--- src/rtl/aes_block_packer_if.sv ---
// AXI-Stream style handshake bundle used on both sides of aes_block_packer.
//   tdata  : payload, DATA_W bits
//   tvalid : source has data
//   tready : sink accepts data (transfer on tvalid && tready)
//   tlast  : final beat of a message
// master drives payload/valid/last, slave drives ready.
interface aes_block_packer_if #(
  parameter int unsigned DATA_W = 8
) ();
  logic [DATA_W-1:0] tdata;
  logic              tvalid;
  logic              tready;
  logic              tlast;

  modport master (output tdata, tvalid, tlast, input tready);
  modport slave  (input tdata, tvalid, tlast, output tready);
endinterface

--- src/rtl/aes_block_packer.sv ---
// aes_block_packer: collects an 8-bit byte stream into 128-bit plaintext blocks for the AES core.
// Byte k of a block lands in tdata[127-8k -: 8]. Short messages are padded and flushed on input
// tlast or after TIMEOUT_CYCLES idle cycles with a partial block (0 disables the timeout).
//
// Optional feature macro: AES_PACK_PKCS7_EN
//   defined   : PKCS#7 padding; a message ending on a block boundary is followed by a full
//               block of 16 x 8'h10 (tlast=1) and the data block carries tlast=0.
//   undefined : pad bytes are 8'h00, no extra block.
//
// Ports
//   Clk      : clock, posedge
//   Rst      : synchronous active-high reset
//   En       : block enable; low behaves exactly like Rst
//   s_axis   : 8-bit byte input (slave)
//   m_axis   : 128-bit block output (master)
//   BlockCnt : blocks emitted since reset, wraps modulo 2^CNT_W
module aes_block_packer #(
  parameter int unsigned TIMEOUT_CYCLES = 1000000,
  parameter int unsigned CNT_W          = 16
) (
  input  logic               Clk,
  input  logic               Rst,
  input  logic               En,
  aes_block_packer_if.slave  s_axis,
  aes_block_packer_if.master m_axis,
  output logic [CNT_W-1:0]   BlockCnt
);

  localparam int unsigned IdleW = (TIMEOUT_CYCLES > 2) ? $clog2(TIMEOUT_CYCLES) : 1;
  localparam logic [IdleW-1:0] IdleLast = IdleW'(TIMEOUT_CYCLES - 1);
  localparam bit TimeoutEn = (TIMEOUT_CYCLES != 0);

`ifdef AES_PACK_PKCS7_EN
  typedef enum logic [1:0] {StFill, StOutput, StPadBlk} state_e;
`else
  typedef enum logic [1:0] {StFill, StOutput} state_e;
`endif

  state_e             state_q, state_d;
  logic [127:0]       buf_q, buf_d;
  logic [4:0]         cnt_q, cnt_d;
  logic [IdleW-1:0]   idle_q, idle_d;
  logic               tlast_q, tlast_d;
  logic [CNT_W-1:0]   blk_q, blk_d;
`ifdef AES_PACK_PKCS7_EN
  logic               pad_pend_q, pad_pend_d;  // boundary-aligned message owes a PADBLK
`endif

  logic       active;
  logic       accept;
  logic [4:0] cnt_inc;
  logic       full_blk;
  logic       tlast_flush;
  logic       idle_flush;
  logic [4:0] pad_from;
  logic [7:0] pad_byte;

  assign active      = En && !Rst;
  assign accept      = s_axis.tvalid && s_axis.tready;
  assign cnt_inc     = cnt_q + 5'd1;
  assign full_blk    = accept && (cnt_inc == 5'd16);
  assign tlast_flush = accept && s_axis.tlast && (cnt_inc != 5'd16);
  // An accept in the same cycle always wins over the timeout.
  assign idle_flush  = TimeoutEn && !accept && (state_q == StFill) && (cnt_q != 5'd0) &&
                       (idle_q == IdleLast);
  // First byte position to pad: after the byte just accepted, or after the current fill level.
  assign pad_from    = accept ? cnt_inc : cnt_q;
`ifdef AES_PACK_PKCS7_EN
  assign pad_byte    = {3'b000, 5'd16 - pad_from};
`else
  assign pad_byte    = 8'h00;
`endif

  // State register plus datapath registers; En low clears everything like Rst.
  always_ff @(posedge Clk) begin
    if (!active) begin
      state_q    <= StFill;
      buf_q      <= '0;
      cnt_q      <= '0;
      idle_q     <= '0;
      tlast_q    <= 1'b0;
      blk_q      <= '0;
`ifdef AES_PACK_PKCS7_EN
      pad_pend_q <= 1'b0;
`endif
    end else begin
      state_q    <= state_d;
      buf_q      <= buf_d;
      cnt_q      <= cnt_d;
      idle_q     <= idle_d;
      tlast_q    <= tlast_d;
      blk_q      <= blk_d;
`ifdef AES_PACK_PKCS7_EN
      pad_pend_q <= pad_pend_d;
`endif
    end
  end

  // Next-state logic.
  always_comb begin
    state_d = state_q;
    unique case (state_q)
      StFill: begin
        if (full_blk || tlast_flush || idle_flush) state_d = StOutput;
      end
      StOutput: begin
        if (m_axis.tready) begin
`ifdef AES_PACK_PKCS7_EN
          state_d = pad_pend_q ? StPadBlk : StFill;
`else
          state_d = StFill;
`endif
        end
      end
`ifdef AES_PACK_PKCS7_EN
      StPadBlk: state_d = StOutput;
`endif
      default: state_d = StFill;
    endcase
  end

  // Datapath next-state.
  always_comb begin
    buf_d   = buf_q;
    cnt_d   = cnt_q;
    idle_d  = idle_q;
    tlast_d = tlast_q;
    blk_d   = blk_q;
`ifdef AES_PACK_PKCS7_EN
    pad_pend_d = pad_pend_q;
`endif
    unique case (state_q)
      StFill: begin
        if (accept) begin
          for (int i = 0; i < 16; i++) begin
            if (5'(i) == cnt_q) buf_d[8*(15-i) +: 8] = s_axis.tdata;
          end
          cnt_d  = cnt_inc;
          idle_d = '0;
        end else if (TimeoutEn && (cnt_q != 5'd0) && !idle_flush) begin
          idle_d = idle_q + 1'b1;
        end
        if (full_blk) begin
`ifdef AES_PACK_PKCS7_EN
          tlast_d    = 1'b0;
          pad_pend_d = s_axis.tlast;
`else
          tlast_d    = s_axis.tlast;
`endif
        end
        if (tlast_flush || idle_flush) begin
          tlast_d = 1'b1;
          for (int i = 0; i < 16; i++) begin
            if (5'(i) >= pad_from) buf_d[8*(15-i) +: 8] = pad_byte;
          end
        end
      end
      StOutput: begin
        if (m_axis.tready) begin
          blk_d  = blk_q + 1'b1;
          cnt_d  = '0;
          idle_d = '0;
          buf_d  = '0;
        end
      end
`ifdef AES_PACK_PKCS7_EN
      StPadBlk: begin
        buf_d      = {16{8'h10}};
        tlast_d    = 1'b1;
        pad_pend_d = 1'b0;
      end
`endif
      default: ;
    endcase
  end

  // Outputs; all forced to zero while held in reset or disabled.
  always_comb begin
    s_axis.tready = active && (state_q == StFill);
    m_axis.tvalid = active && (state_q == StOutput);
    m_axis.tdata  = active ? buf_q : '0;
    m_axis.tlast  = active && (state_q == StOutput) && tlast_q;
    BlockCnt      = active ? blk_q : '0;
  end

endmodule

--- src/flat_wrapper.sv ---
// flat-port wrapper written by rule: the top's interface ports become plain ports
module aes_block_packer_flat 
#(
  parameter int unsigned TIMEOUT_CYCLES = 1000000,
  parameter int unsigned CNT_W          = 16
)
  (Clk, Rst, En, BlockCnt, s_axis_tdata, s_axis_tvalid, s_axis_tlast, s_axis_tready, m_axis_tdata, m_axis_tvalid, m_axis_tlast, m_axis_tready);
  aes_block_packer_if #(.DATA_W(8)) s_axis_i ();
  aes_block_packer_if #(.DATA_W(128)) m_axis_i ();
  input  logic Clk;
  input  logic Rst;
  input  logic En;
  output logic [CNT_W-1:0] BlockCnt;
  input wire logic [$bits(s_axis_i.tdata)-1:0] s_axis_tdata;
  input wire logic [$bits(s_axis_i.tvalid)-1:0] s_axis_tvalid;
  input wire logic [$bits(s_axis_i.tlast)-1:0] s_axis_tlast;
  output wire logic [$bits(s_axis_i.tready)-1:0] s_axis_tready;
  output wire logic [$bits(m_axis_i.tdata)-1:0] m_axis_tdata;
  output wire logic [$bits(m_axis_i.tvalid)-1:0] m_axis_tvalid;
  output wire logic [$bits(m_axis_i.tlast)-1:0] m_axis_tlast;
  input wire logic [$bits(m_axis_i.tready)-1:0] m_axis_tready;
  assign s_axis_i.tdata = s_axis_tdata;
  assign s_axis_i.tvalid = s_axis_tvalid;
  assign s_axis_i.tlast = s_axis_tlast;
  assign s_axis_tready = s_axis_i.tready;
  assign m_axis_tdata = m_axis_i.tdata;
  assign m_axis_tvalid = m_axis_i.tvalid;
  assign m_axis_tlast = m_axis_i.tlast;
  assign m_axis_i.tready = m_axis_tready;
  aes_block_packer #(.TIMEOUT_CYCLES(TIMEOUT_CYCLES), .CNT_W(CNT_W)) u_core (.Clk(Clk), .Rst(Rst), .En(En), .s_axis(s_axis_i), .m_axis(m_axis_i), .BlockCnt(BlockCnt));
endmodule
--- config.mk ---
export PLATFORM = ihp-sg13g2
export DESIGN_NAME = aes_block_packer_flat
export DESIGN_NICKNAME = d
export VERILOG_FILES = /design/src/rtl/aes_block_packer_if.sv /design/src/rtl/aes_block_packer.sv /design/src/flat_wrapper.sv
export SDC_FILE = /design/constraint.sdc
export NUM_CORES = 1
export LEC_CHECK = 0
export ABC_AREA = 1
export BUFFER_PORTS_ARGS = -buffer_cell sg13g2_buf_2
export CAP_MARGIN = 15
export CORE_MARGIN = 17
export CORE_UTILIZATION = 52
export CTS_BUF_LIST = sg13g2_buf_8
export CTS_CLUSTER_DIAMETER = 50
export DETAILED_ROUTE_END_ITERATION = 8
export PLACE_DENSITY = 0.75
export SYNTH_ARGS = -nofsm -noshare
export SYNTH_HDL_FRONTEND = slang
export SYNTH_SLANG_ARGS = --single-unit
--- constraint.sdc ---
create_clock -name Clk -period 2.4 [get_ports Clk]
set_input_delay 0.24 -clock Clk [delete_from_list [all_inputs] [get_ports Clk]]
set_output_delay 0.24 -clock Clk [all_outputs]
set_load 0.01 [all_outputs]
---- Yosys cells after proc, flatten, opt, wreduce, memory -nomap -nowiden ----
Index checks and enable logic that the tools add are counted.
Widths: inputs -> output; s select.
word-level totals
  register bits after elaboration ......... 172
  bits in latches ......................... 0
  bits in writable memories ............... 0
  bits in read-only memories .............. 0
  memories kept ........................... 0
cells by class
  add/sub/neg operators ................... 3
  multiply operators ...................... 0
  divide/modulo/power cells ............... 0
  order comparisons ....................... 16
  equal/unequal tests ..................... 22
  shift-type cells ........................ 0
  mux-type cells .......................... 50
  bitwise logic cells ..................... 0
  reduce and logical (&&, ||, !) cells .... 28
operators by type and width
  kind                   number
  $mux 128               4
  $mux 8                 32
  $pmux 128 s2           1
  $mux 20                3
  $eq 4x5->1 const A     8
  $ge 4x5->1 const A     8
  $pmux 20 s2            1
  $add 20x1->20 const B  1
  $eq 20x20->1 const B   1
  $eq 3x5->1 const A     4
  $ge 3x5->1 const A     4
  $add 16x1->16 const B  1
  $mux 16                1
  $logic_and 1x1->1      12
  $eq 2x5->1 const A     2
  $ge 1x5->1 const A     2
  $ge 2x5->1 const A     2
  $mux 5                 2
  $pmux 5 s2             1
  $reduce_and 2->1       4
  $add 5x1->5 const B    1
  $eq 1x5->1 const A     1
  $eq 5x5->1 const B     1
  $logic_not 5->1        1
  other kinds (14)       21

---- Longest topological paths before layout ----
Gate-level depths: netlist (run 1).
  depth in word-level cells ............... 13
  mapped depth ............................ 17

---- Worst setup path before layout (run 1) ----
Ideal clock, no wire load.
  path kind ............................... in2reg
  from .................................... input port En
  to ...................................... register u_core.buf_q[46]
  setup time .............................. 0.130 ns
  arrival time ............................ 1.589 ns
  path slack .............................. 0.681 ns
  stages .................................. 15
  buffers on the path ..................... 4
  cells stage by stage .................... nor2b_2 -> buf_8 -> nand2_2 -> buf_4 -> nor2b_2 -> buf_8 -> nand3_1 -> xnor2_1 -> nand2_1 -> inv_1 -> nor2_2 -> nor2_2 -> buf_4 -> nand3_1 -> o21ai_1
between the ends
  longest elaborated chain between the ends .. 10
  elaborated cells between the ends (all ways) .. 16
  those cells by class .................... order compare: 1; mux: 5; reduce/logical: 10
ends and longest elaborated chain
  what                                                                RTL line                RTL
  from (decl)                                                         flat_wrapper.sv:12      input logic En;
  $logic_and 1x1->1 (*)                                               aes_block_packer.sv:58  assign active = En && !Rst;
  parallel branches: the longest is 9 deep, another holds $ge 4x5->1  --
  to (signal assigned)                                                aes_block_packer.sv:88  buf_q <= buf_d;
  to (decl)                                                           aes_block_packer.sv:40  logic [127:0] buf_q, buf_d;
Mark *: on every way between the ends.
A chain may end at the register's enable or synchronous reset.

---- Worst setup path in the final report (run 1) ----
  from .................................... register u_core.state_q[0]
  to ...................................... register u_core.buf_q[125]
between the ends
  longest elaborated chain between the ends .. 10
  elaborated cells between the ends (all ways) .. 20
  those cells by class .................... order compare: 1; eq/ne: 2; mux: 5; reduce/logical: 12
ends and longest elaborated chain
  what                                                                 RTL line                RTL
  from (decl)                                                          aes_block_packer.sv:39  state_e state_q, state_d;
  from (signal assigned)                                               aes_block_packer.sv:77  state_q <= StFill;
  from (signal assigned)                                               aes_block_packer.sv:87  state_q <= state_d;
  parallel branches: the longest is 10 deep, another holds $ge 1x5->1  --
Several ways; the timed one is not identified.

==> results of run 1 <==
-- stage by stage --
stage | utilization, % | setup slack [ns] | power [uW]
floorplan | - | 0.681 | 4030
CTS | 64.9 | 0.502 | 6460
detailed placement | 61.2 | 0.450 | 4100
global route | 64.9 | 0.221 | 6610
global placement | 61.2 | 0.512 | 4100
finish | 64.9 | 0.435 | 6450
-- kinds of logic after synthesis --
| family | Yosys count |
|---|---|
| flip-flops | 171 |
| XOR/XNOR | 2 |
| buffers and inverters | 266 |
| AND/OR/NAND/NOR | 600 |
| other | 1 |
| AO/OA/AOI/OAI | 294 |
-- sequential cells by signal, indices dropped and copies added (netlist names) --
signal,flops
u_core.buf_q,128
u_core.idle_q,20
u_core.blk_q,16
u_core.cnt_q,5
u_core.state_q,1
u_core.tlast_q,1
-- how the worst max path moves through the flow --
stage | start | end | slack [ns] | depth (start not counted)
after detailed placement | En | u_core.buf_q[76]$_SDFFE_PN0P_ | 0.45 | 10
after global routing | u_core.state_q[0]$_SDFFE_PN0P_ | u_core.buf_q[120]$_SDFFE_PN0P_ | 0.22 | 14
after global placement | En | u_core.buf_q[25]$_SDFFE_PN0P_ | 0.51 | 10
after floorplan | En | u_core.buf_q[46]$_SDFFE_PN0P_ | 0.68 | 15
final | u_core.state_q[0]$_SDFFE_PN0P_ | u_core.buf_q[125]$_SDFFE_PN0P_ | 0.44 | 14
after CTS | u_core.state_q[0]$_SDFFE_PN0P_ | u_core.buf_q[125]$_SDFFE_PN0P_ | 0.50 | 14
-- routing by layer --
| metal | up-vias | routed length, microns |
|---|---|---|
| Metal1 | 5028 | - |
| Metal2 | 4200 | 19900 |
| Metal3 | 207 | 17900 |
| Metal4 | 0 | 1390 |
| Metal5 | - | 0 |
-- area by class of cell --
type / instances / area, sq um / area share (%)
Clock buffer: 49 / 1160 / 5.37
Multi-Input combinational cell: 896 / 7470 / 34.7
Timing Repair Buffer: 266 / 2220 / 10.3
Sequential cell: 171 / 8380 / 38.9
Clock inverter: 11 / 59.9 / 0.278
Inverter: 186 / 1010 / 4.70
Tie cell: 171 / 1240 / 5.76
-- power breakdown --
group / switching [uW] / total, uW / internal, uW
sequential: 4.27 / 3880 / 3870
combinational: 162 / 199 / 37.0
clock: 870 / 2380 / 1510
total: 1040 / 6450 / 5420
-- layout by cell type, fill, tap and decap left out, types with 3 or more instances in the layout --
| cell type | count |
|---|---|
| nor2_2 | 11 |
| nand4_1 | 7 |
| nor2_1 | 192 |
| nand2_1 | 250 |
| nor3_1 | 33 |
| buf_8 | 49 |
| buf_1 | 106 |
| o21ai_1 | 262 |
| tiehi | 171 |
| nand2b_1 | 4 |
| nand3_1 | 64 |
| dfrbpq_1 | 171 |
| a21oi_1 | 28 |
| nor2b_1 | 16 |
| buf_2 | 160 |
| nor3_2 | 6 |
| nand2_2 | 7 |
| inv_1 | 197 |
| nor2b_2 | 3 |
-- critical path, delay by kind of cell, from the launching register on --
kind,cells,cell delay (ns)
AND/OR/NAND/NOR,10,1.22
buffers and inverters,3,0.32
AO/OA/AOI/OAI,1,0.06
flip-flops,1,0.23
==> out/results.ini, run 1 <==
[clock_tree]
cts_tree=built
cts_hold_buf=0
cts-root-buf=buf_8
cts_setup_buffers=0
cts.sinks=171
cts_buffers=49
clk_pin_slew_ns=0.03
cts_resized=0
cts_max_level=5
cts_max_path_buffers=3
insertion_delay_ns=0.31

[global_routing]
metal3_usage_pct=18.1
grt_pass1_wl_mm=61.1
grt_busiest_layer=Metal2
use_metal2_pct=26.2
antenna_found_initial=0
globalRouteTotalUtil_pct=10.9
grt_use_metal4_pct=0.232
grt_overflow=0
grt_max_degree=17
first_global_vias=9388

[die]
fp.coreArea_sq_um=33200
taps=0
dieArea_sq_um=47400
floorplan.rows=48
die_w_microns=218
num_io_pins=161
die_h_microns=218
start_util_pct=52.8

[synth]
netlist_top_cells_count=o21ai_1 (262), nand2_1 (250), nor2_1 (192), inv_1 (186), dfrbpq_1 (171)
synth_comb_area_leader=simple AND/OR/NAND/NOR gates
yosysWarningCount=1
syn_area_per_cell_sq_um=13.1
synth_ff_type=dfrbpq_1
synth_area_leader_cell=dfrbpq_1
synthesis.area_sq_um=17500
synth_area_leaders=dfrbpq_1 (48%), o21ai_1 (14%), nand2_1 (10%), nor2_1 (7.9%), inv_1 (5.8%)
synth-compound-area-share_pct=15.3
synth.most_common_cell=o21ai_1
ys_seq_area_share_pct=47.8
synth_top_area_share_pct=47.8
syn_inst=1334
ys_ff_latch=171
synthXorXnorAreaFrac_pct=0.166
synth.area.mux_share_pct=0
synth-simple-area-share_pct=27.1
ys_types=28

[pwr]
pwr_density_cell_nw_per_um2=300
p_leak_uw=0.817
peakVddDrop_mv=6.73

[placement]
gp_congestion=0.553
place_hpwl_mm=30.7
io_buffers=160
dpl.cell_count=1690
dpl_cell_area_sq_um=20300

[min_path]
worstHoldStart=m_axis_tready
hold_path.class=in2reg
min_to=u_core.state_q[0]$_SDFFE_PN0P_
min_path_cells=4

[critical_path]
regToRegSetupSlack_ns=0.44
cp_slowest_cell=nand3b_1
max_stage_delay_ns=0.36
crit_type=reg2reg
crit_path_end_kind=flop
cp-start-kind=flop
r2r_start=u_core.state_q[0]$_SDFFE_PN0P_
rr_worst_depth=14
arrival_ns=2.15
reg2reg_to=u_core.buf_q[125]$_SDFFE_PN0P_
path_max_fanout=8
cp_cell_sequence=inv_1 > nand2_2 > nor2b_2 > buf_1 > nor2_1 > inv_1 > nor2_1 > nand2b_1 > nand2_1 > nand2_2 > nor3_2 > nand3b_1 > nand2_1 > o21ai_1
required_ns=2.59

[timing]
maxSlewViolCount=0
achievable-frequency_mhz=509
worst_slew_pin_slew_ns=0.433
rsz0062_at_grt=no
drv_fanout=1
finalSetupTns_ns=0
hold_viol=0
period_share_pct=81.9
fin_crit_ns=1.96
skew_ns=0.00886
setup_viol=0
final.hold.worst_slack_ns=0.194
relSlewSlack_pct=82.7

[detailed_routing]
drc_errors=0
drt_iter0_drc=470
wire_per_inst_microns=22.4
first_pass_iters=5
dr_total_vias=9435
routed_via_density=5.39
postRouteWirelength_mm=39.2
ant_nets=0

[final_layout]
fillers=1814
layout.nets=1755
areaGrowthSynthToFinish_pct=22.8
design_area_sq_um=21500
n_antenna_cell=0
drive_gt1_share_pct=13.5
finalNonFillerCells=1750

[status]
violations=max-fanout violations
run_status=finished with violations

[flow_run]
max_cap_violations=0

(Power assumes the default switching activity.)
==> inputs of run 2 (changes only) <==
--- a/config.mk
+++ b/config.mk
@@ -13,7 +13,7 @@
 export CTS_BUF_LIST = sg13g2_buf_8
 export CTS_CLUSTER_DIAMETER = 50
 export DETAILED_ROUTE_END_ITERATION = 8
-export PLACE_DENSITY = 0.75
+export PLACE_DENSITY = 0.78
 export SYNTH_ARGS = -nofsm -noshare
 export SYNTH_HDL_FRONTEND = slang
 export SYNTH_SLANG_ARGS = --single-unit
==> constraint.sdc (replaced) <==
create_clock -name Clk -period 1.6 [get_ports Clk]
set_input_delay 0.16 -clock Clk [delete_from_list [all_inputs] [get_ports Clk]]
set_output_delay 0.16 -clock Clk [all_outputs]
set_load 0.01 [all_outputs]
==> run 2 against run 1 <==
  * The flow finishes with violations (max-fanout violations, negative setup slack)
  * Critical path depth down 2
  * Utilization increased by 3.6 points
  * Power is 50% higher
  * Global-route usage is 0.34 points higher
  * Cell area rose by 5.5%
==> out/results.ini, run 2 (synthesized netlist as in run 1, its figures left out) <==
[status]
run_status=finished with violations
violations=max-fanout violations, negative setup slack

[detailed_routing]
ant_nets=0
drt_iter0_drc=542
first_pass_iters=5
wire_per_inst_microns=21.9
drc_errors=0
dr_total_vias=9787
postRouteWirelength_mm=40.4
routed_via_density=5.31

[critical_path]
required_ns=1.78
cp-start-kind=flop
path_max_fanout=8
crit_type=reg2reg
cp_cell_sequence=inv_1 > nor4_2 > nand4_1 > buf_2 > nand2b_1 > nand2_2 > nand2_2 > buf_1 > o21ai_1 > nor2_2 > nand3_1 > o21ai_1
arrival_ns=1.80
crit_buf_inv=3
cpLargestDelayFamily=simple AND/OR/NAND/NOR gates
crit_path_end_kind=flop
cp_slowest_cell=dfrbpq_1
max_stage_delay_ns=0.19

[timing]
period_share_pct=101
maxSlewViolCount=0
fin_crit_ns=1.62
relSlewSlack_pct=85.6
worst_slew_pin_slew_ns=0.361
finalSetupTns_ns=-0.0783
rsz0062_at_grt=yes
hold_viol=0
drv_fanout=1
skew_ns=0.00619
achievable-frequency_mhz=617
fin_ws_ns=-0.0196
setup_viol=9

[placement]
io_buffers=160
place_hpwl_mm=31.7
gp_congestion=0.561
place_ws_ns=-0.123

[clock_tree]
insertion_delay_ns=0.31
cts_tree=built
cts_max_path_buffers=3
cts_max_level=5
clk_pin_slew_ns=0.03
cts-root-buf=buf_8
cts_hold_buf=0
cts.sinks=171
cts_buffers=49

[pwr]
peakVddDrop_mv=7.11
finalPower_uw=9690
p_leak_uw=0.772
pwr_density_cell_nw_per_um2=427

[final_layout]
regMostFlops=u_core.buf_q
fillers=1699
register_area_sq_um=8390
drive_gt1_share_pct=18.8
final_common_cell=o21ai_1
largest_reg_flops=128
multi_input_comb_area_sq_um=7610
areaGrowthSynthToFinish_pct=29.6
final_cell_mix=o21ai_1 (262), nand2_1 (222), buf_2 (200)
n_antenna_cell=0
top_regs=u_core.buf_q x128, u_core.idle_q x20, u_core.blk_q x16
layout.nets=1849

[global_routing]
globalRouteTotalUtil_pct=11.2
grt_pass1_wl_mm=63.6
first_global_vias=9890
grt_max_degree=17
grt_overflow=0
antenna_found_initial=0

[die]
dieArea_sq_um=47400
floorplan.rows=48
taps=0
num_io_pins=161
die_h_microns=218
die_w_microns=218
start_util_pct=52.8
fp.coreArea_sq_um=33200

[flow_run]
max_cap_violations=0

[min_path]
hold_path.class=in2reg

run 2: path summary, 6_finish.rpt:
kind	start	end	slack, ns	cells after the start
worst min-delay path	s_axis_tdata[1]	u_core.buf_q[105]$_SDFFE_PN0P_	0.13	3
worst max register to register	u_core.idle_q[9]$_SDFFE_PN0P_	u_core.buf_q[10]$_SDFFE_PN0P_	-0.02	12
worst min register to register	u_core.buf_q[35]$_SDFFE_PN0P_	u_core.buf_q[35]$_SDFFE_PN0P_	0.29	2
worst max-delay path	u_core.idle_q[9]$_SDFFE_PN0P_	u_core.buf_q[10]$_SDFFE_PN0P_	-0.02	12
run 2: power breakdown:
| group | switching, uW | internal [uW] |
|---|---|---|
| combinational | 249 | 92.8 |
| clock | 1280 | 2260 |
| sequential | 6.06 | 5810 |
| total | 1530 | 8160 |
run 2: stage by stage:
| stage | hold WS, ns | instance area (sq um) | utilization (%) | cells |
|---|---|---|---|---|
| after global placement | 0.277 | 21200 | 63.8 | 1768 |
| final | 0.129 | 22700 | 68.5 | 1844 |
| after CTS | 0.106 | 22400 | 67.6 | 1833 |
| after floorplan | 0.262 | 18800 | - | 1504 |
| after global routing | 0.104 | 22700 | 68.5 | 1844 |
| after detailed placement | 0.281 | 21200 | 63.8 | 1768 |
run 2: timing repair:
item	4_1_cts	5_1_grt
resized for setup	6	51
hold endpoints to repair	0	0
setup buffers	5	11
endpoints found under the setup margin	100	139
pin swaps	6	21
run 2: final cells by class:
type / instances / share of cell area, %
Clock buffer: 49 / 5.09
Tie cell: 171 / 5.46
Timing Repair Buffer: 360 / 14.3
Clock inverter: 11 / 0.264
Multi-Input combinational cell: 896 / 33.5
Sequential cell: 171 / 36.9
Inverter: 186 / 4.54
run 2: metal layers:
layer   part of all wire (%)  vias to the layer above  wire length [microns]  GRT usage (%)
Metal1                     -                     5216                      -              -
Metal2                    53                     4325                  21200           28.0
Metal3                    44                      243                  17600           17.9
Metal4                   3.6                        3                   1450          0.241
Metal5                 0.082                        -                     33              0
run 2: worst reg2reg max path: cells and delay by family, from the launching register on:
kind	cells	stage delay (ns)
DFF	1	0.19
and+or+nand+nor	7	0.78
AOI/OAI and AO/OA	2	0.22
buffers and inverters	3	0.31
==> inputs of run 3 (changes only) <==
--- a/config.mk
+++ b/config.mk
@@ -5,7 +5,6 @@
 export SDC_FILE = /design/constraint.sdc
 export NUM_CORES = 1
 export LEC_CHECK = 0
-export ABC_AREA = 1
 export BUFFER_PORTS_ARGS = -buffer_cell sg13g2_buf_2
 export CAP_MARGIN = 15
 export CORE_MARGIN = 17
@@ -13,7 +12,7 @@
 export CTS_BUF_LIST = sg13g2_buf_8
 export CTS_CLUSTER_DIAMETER = 50
 export DETAILED_ROUTE_END_ITERATION = 8
-export PLACE_DENSITY = 0.78
+export PLACE_DENSITY = 0.79
 export SYNTH_ARGS = -nofsm -noshare
 export SYNTH_HDL_FRONTEND = slang
 export SYNTH_SLANG_ARGS = --single-unit
==> run 3 against run 2 <==
  * The run ends with max-fanout violations unresolved
  * Cell count decreased by 23%
  * Largest cell class unchanged
  * Critical path depth shrank 6
  * Flip-flop and latch count did not move
  * Cell area fell by 9.9%
  * Sequential power about the same
  * Hold slack lost 0.0018 ns
  * Highest routed layer is now Metal4
  * Register-to-register slack better by 0.07 ns
==> out/results.ini, run 3 <==
[pwr]
pwr_density_cell_nw_per_um2=473
p_clk_share_pct=36.6
seqPwrFrac_pct=60.1
p_sw_share_pct=15.7
combPwrFrac_pct=3.4
peakVddDrop_mv=7.72
p_leak_uw=0.768
finalPower_uw=9680
intPower_uw=8160
p_sw_uw=1520

[die]
fp.coreArea_sq_um=30900
dieArea_sq_um=45000
die_w_microns=212
floorplan.rows=46
num_io_pins=161
taps=0
die_h_microns=212
start_util_pct=53.4

[timing]
hold_viol=0
setup_viol=0
drv_fanout=1
maxSlewViolCount=0
achievable-frequency_mhz=647
period_share_pct=96.6
finalSetupTns_ns=0
relSlewSlack_pct=82.5
fin_crit_ns=1.55
worst_slew_pin_slew_ns=0.439
rsz0062_at_grt=yes
skew_ns=0.00902

[final_layout]
drive_gt1_share_pct=19.1
finalNonFillerCells=1419
top_regs=u_core.buf_q x128, u_core.idle_q x20, u_core.blk_q x16
final_util_pct=66.3
n_antenna_cell=0
final_cell_mix=and2_1 (199), buf_2 (173), tiehi (171)
largest_reg_flops=128
final_common_cell=and2_1
fillers=1551
layout.nets=1424
areaGrowthSynthToFinish_pct=24.3
regMostFlops=u_core.buf_q

[synth]
synth-compound-area-share_pct=13.3
netlist_top_cells_count=and2_1 (199), dfrbpq_1 (171), nor2_1 (89), a21o_1 (77), buf_1 (56)
synth_area_leader_cell=dfrbpq_1
synth_comb_area_leader=simple AND/OR/NAND/NOR gates
synth_top_area_share_pct=50.8
synth.most_common_cell=and2_1
synth_ff_type=dfrbpq_1
synth.area.mux_share_pct=0.440
syn_area_per_cell_sq_um=16.3
synthesis.area_sq_um=16500
synth_area_leaders=dfrbpq_1 (51%), and2_1 (11%), a21o_1 (5.9%), nor2_1 (3.9%), a22oi_1 (3.3%)
synth-simple-area-share_pct=25.1
ys_ff_latch=171
synthXorXnorAreaFrac_pct=2.91
ys_types=35
yosysWarningCount=1
ys_seq_area_share_pct=50.8
syn_inst=1009

[critical_path]
path_max_fanout=8
crit_type=reg2reg
cp-start-kind=flop
required_ns=1.78
crit_path_end_kind=flop
arrival_ns=1.73

[global_routing]
grt_overflow=0
first_global_vias=7950
antenna_found_initial=0
grt_pass1_wl_mm=53.5
globalRouteTotalUtil_pct=10.1
grt_max_degree=17

[placement]
place_hpwl_mm=26.6
dpl.cell_count=1358
gp_congestion=0.531
io_buffers=160

[clock_tree]
cts_max_path_buffers=3
clk_pin_slew_ns=0.03
cts_buffers=49
cts-root-buf=buf_8
cts_max_level=5
cts_hold_buf=0
insertion_delay_ns=0.31
cts_tree=built
cts.sinks=171

[status]
run_status=finished with violations
violations=max-fanout violations

[detailed_routing]
drt_iter0_drc=505
first_pass_iters=4
routed_via_density=5.45
drc_errors=0
dr_total_vias=7731
wire_per_inst_microns=24.2
ant_nets=0
postRouteWirelength_mm=34.4

[flow_run]
max_cap_violations=0

[min_path]
hold_path.class=in2reg

-- run 3: cell types whose count changed after synthesis, sizes merged, moves of 22 or more --
cell / previous run / this run
o21ai: 262 / 47
nand2: 257 / 51
and2: 2 / 199
inv: 186 / 35
nor2: 203 / 106
a21o: 1 / 77
a22oi: 1 / 50
nand3: 64 / 21
buf: 80 / 103
nor3: 39 / 17
-- run 3: what timing repair did --
| action | in CTS | in global routing |
|---|---|---|
| setup buffers | 0 | 1 |
| gates resized for setup | 1 | 15 |
| endpoints found under the setup margin | 1 | 173 |
| pin swaps | 0 | 31 |
-- run 3: critical path, cell delays in order, from the launching register on --
cell and delay, ns:
dfrbpq_1 0.24, buf_1 0.17, nor2_2 0.09, nand3_1 0.18, a221oi_1 0.35, and3_2 0.33
nor2_2 0.07
-- run 3: area by class of cell --
class	count	area, sq um	area share [%]
Clock buffer	49	1160	5.64
Clock inverter	11	59.9	0.292
Inverter	35	192	0.939
Multi-Input combinational cell	699	6910	33.8
Sequential cell	171	8380	40.9
Tie cell	171	1240	6.06
Timing Repair Buffer	283	2530	12.4
-- run 3: cells by family (layout without fill, tap and decap cells) --
group	count (synthesis)	count (layout)
xor+xnor	33	33
flops	171	171
buf+inv	138	378
other cells	1	171
simple gates	463	463
compound gates	199	199
mux	4	4
-- run 3: stage by stage --
step	cell area, sq um	setup WS (ns)	hold WS [ns]
global placement	19200	-0.0627	0.291
global route	20500	-0.0269	0.0915
CTS	20400	0.00240	0.102
finish	20500	0.0542	0.127
floorplan	17700	0.154	0.279
detailed placement	19200	-0.0997	0.297
-- run 3: layer usage --
metal   global-route usage [%]  wire length (microns)  vias up
Metal5                       0                      0        -
Metal4                   0.216                    913        0
Metal3                    15.5                  14500      166
Metal2                    26.0                  19000     3450
Metal1                       -                      -     4115
-- run 3: power by group through the flow --
stage	sequential (uW)	combinational, uW	clock, uW
final	5810	325	3540
after global routing	5810	362	3770
after CTS	5810	312	3570
after detailed placement	5860	311	0
after global placement	5860	307	0
after floorplan	5860	206	0
-- run 3: path summary, 6_finish.rpt --
check                                 startpoint                             to  cells after the start  slack [ns]
setup / recovery  u_core.state_q[0]$_SDFFE_PN0P_  u_core.buf_q[83]$_SDFFE_PN0P_                      6        0.05
hold / removal                   s_axis_tdata[0]  u_core.buf_q[56]$_SDFFE_PN0P_                      3        0.13
setup reg to reg  u_core.state_q[0]$_SDFFE_PN0P_  u_core.buf_q[83]$_SDFFE_PN0P_                      6        0.05
hold reg to reg    u_core.buf_q[55]$_SDFFE_PN0P_  u_core.buf_q[55]$_SDFFE_PN0P_                      2        0.30
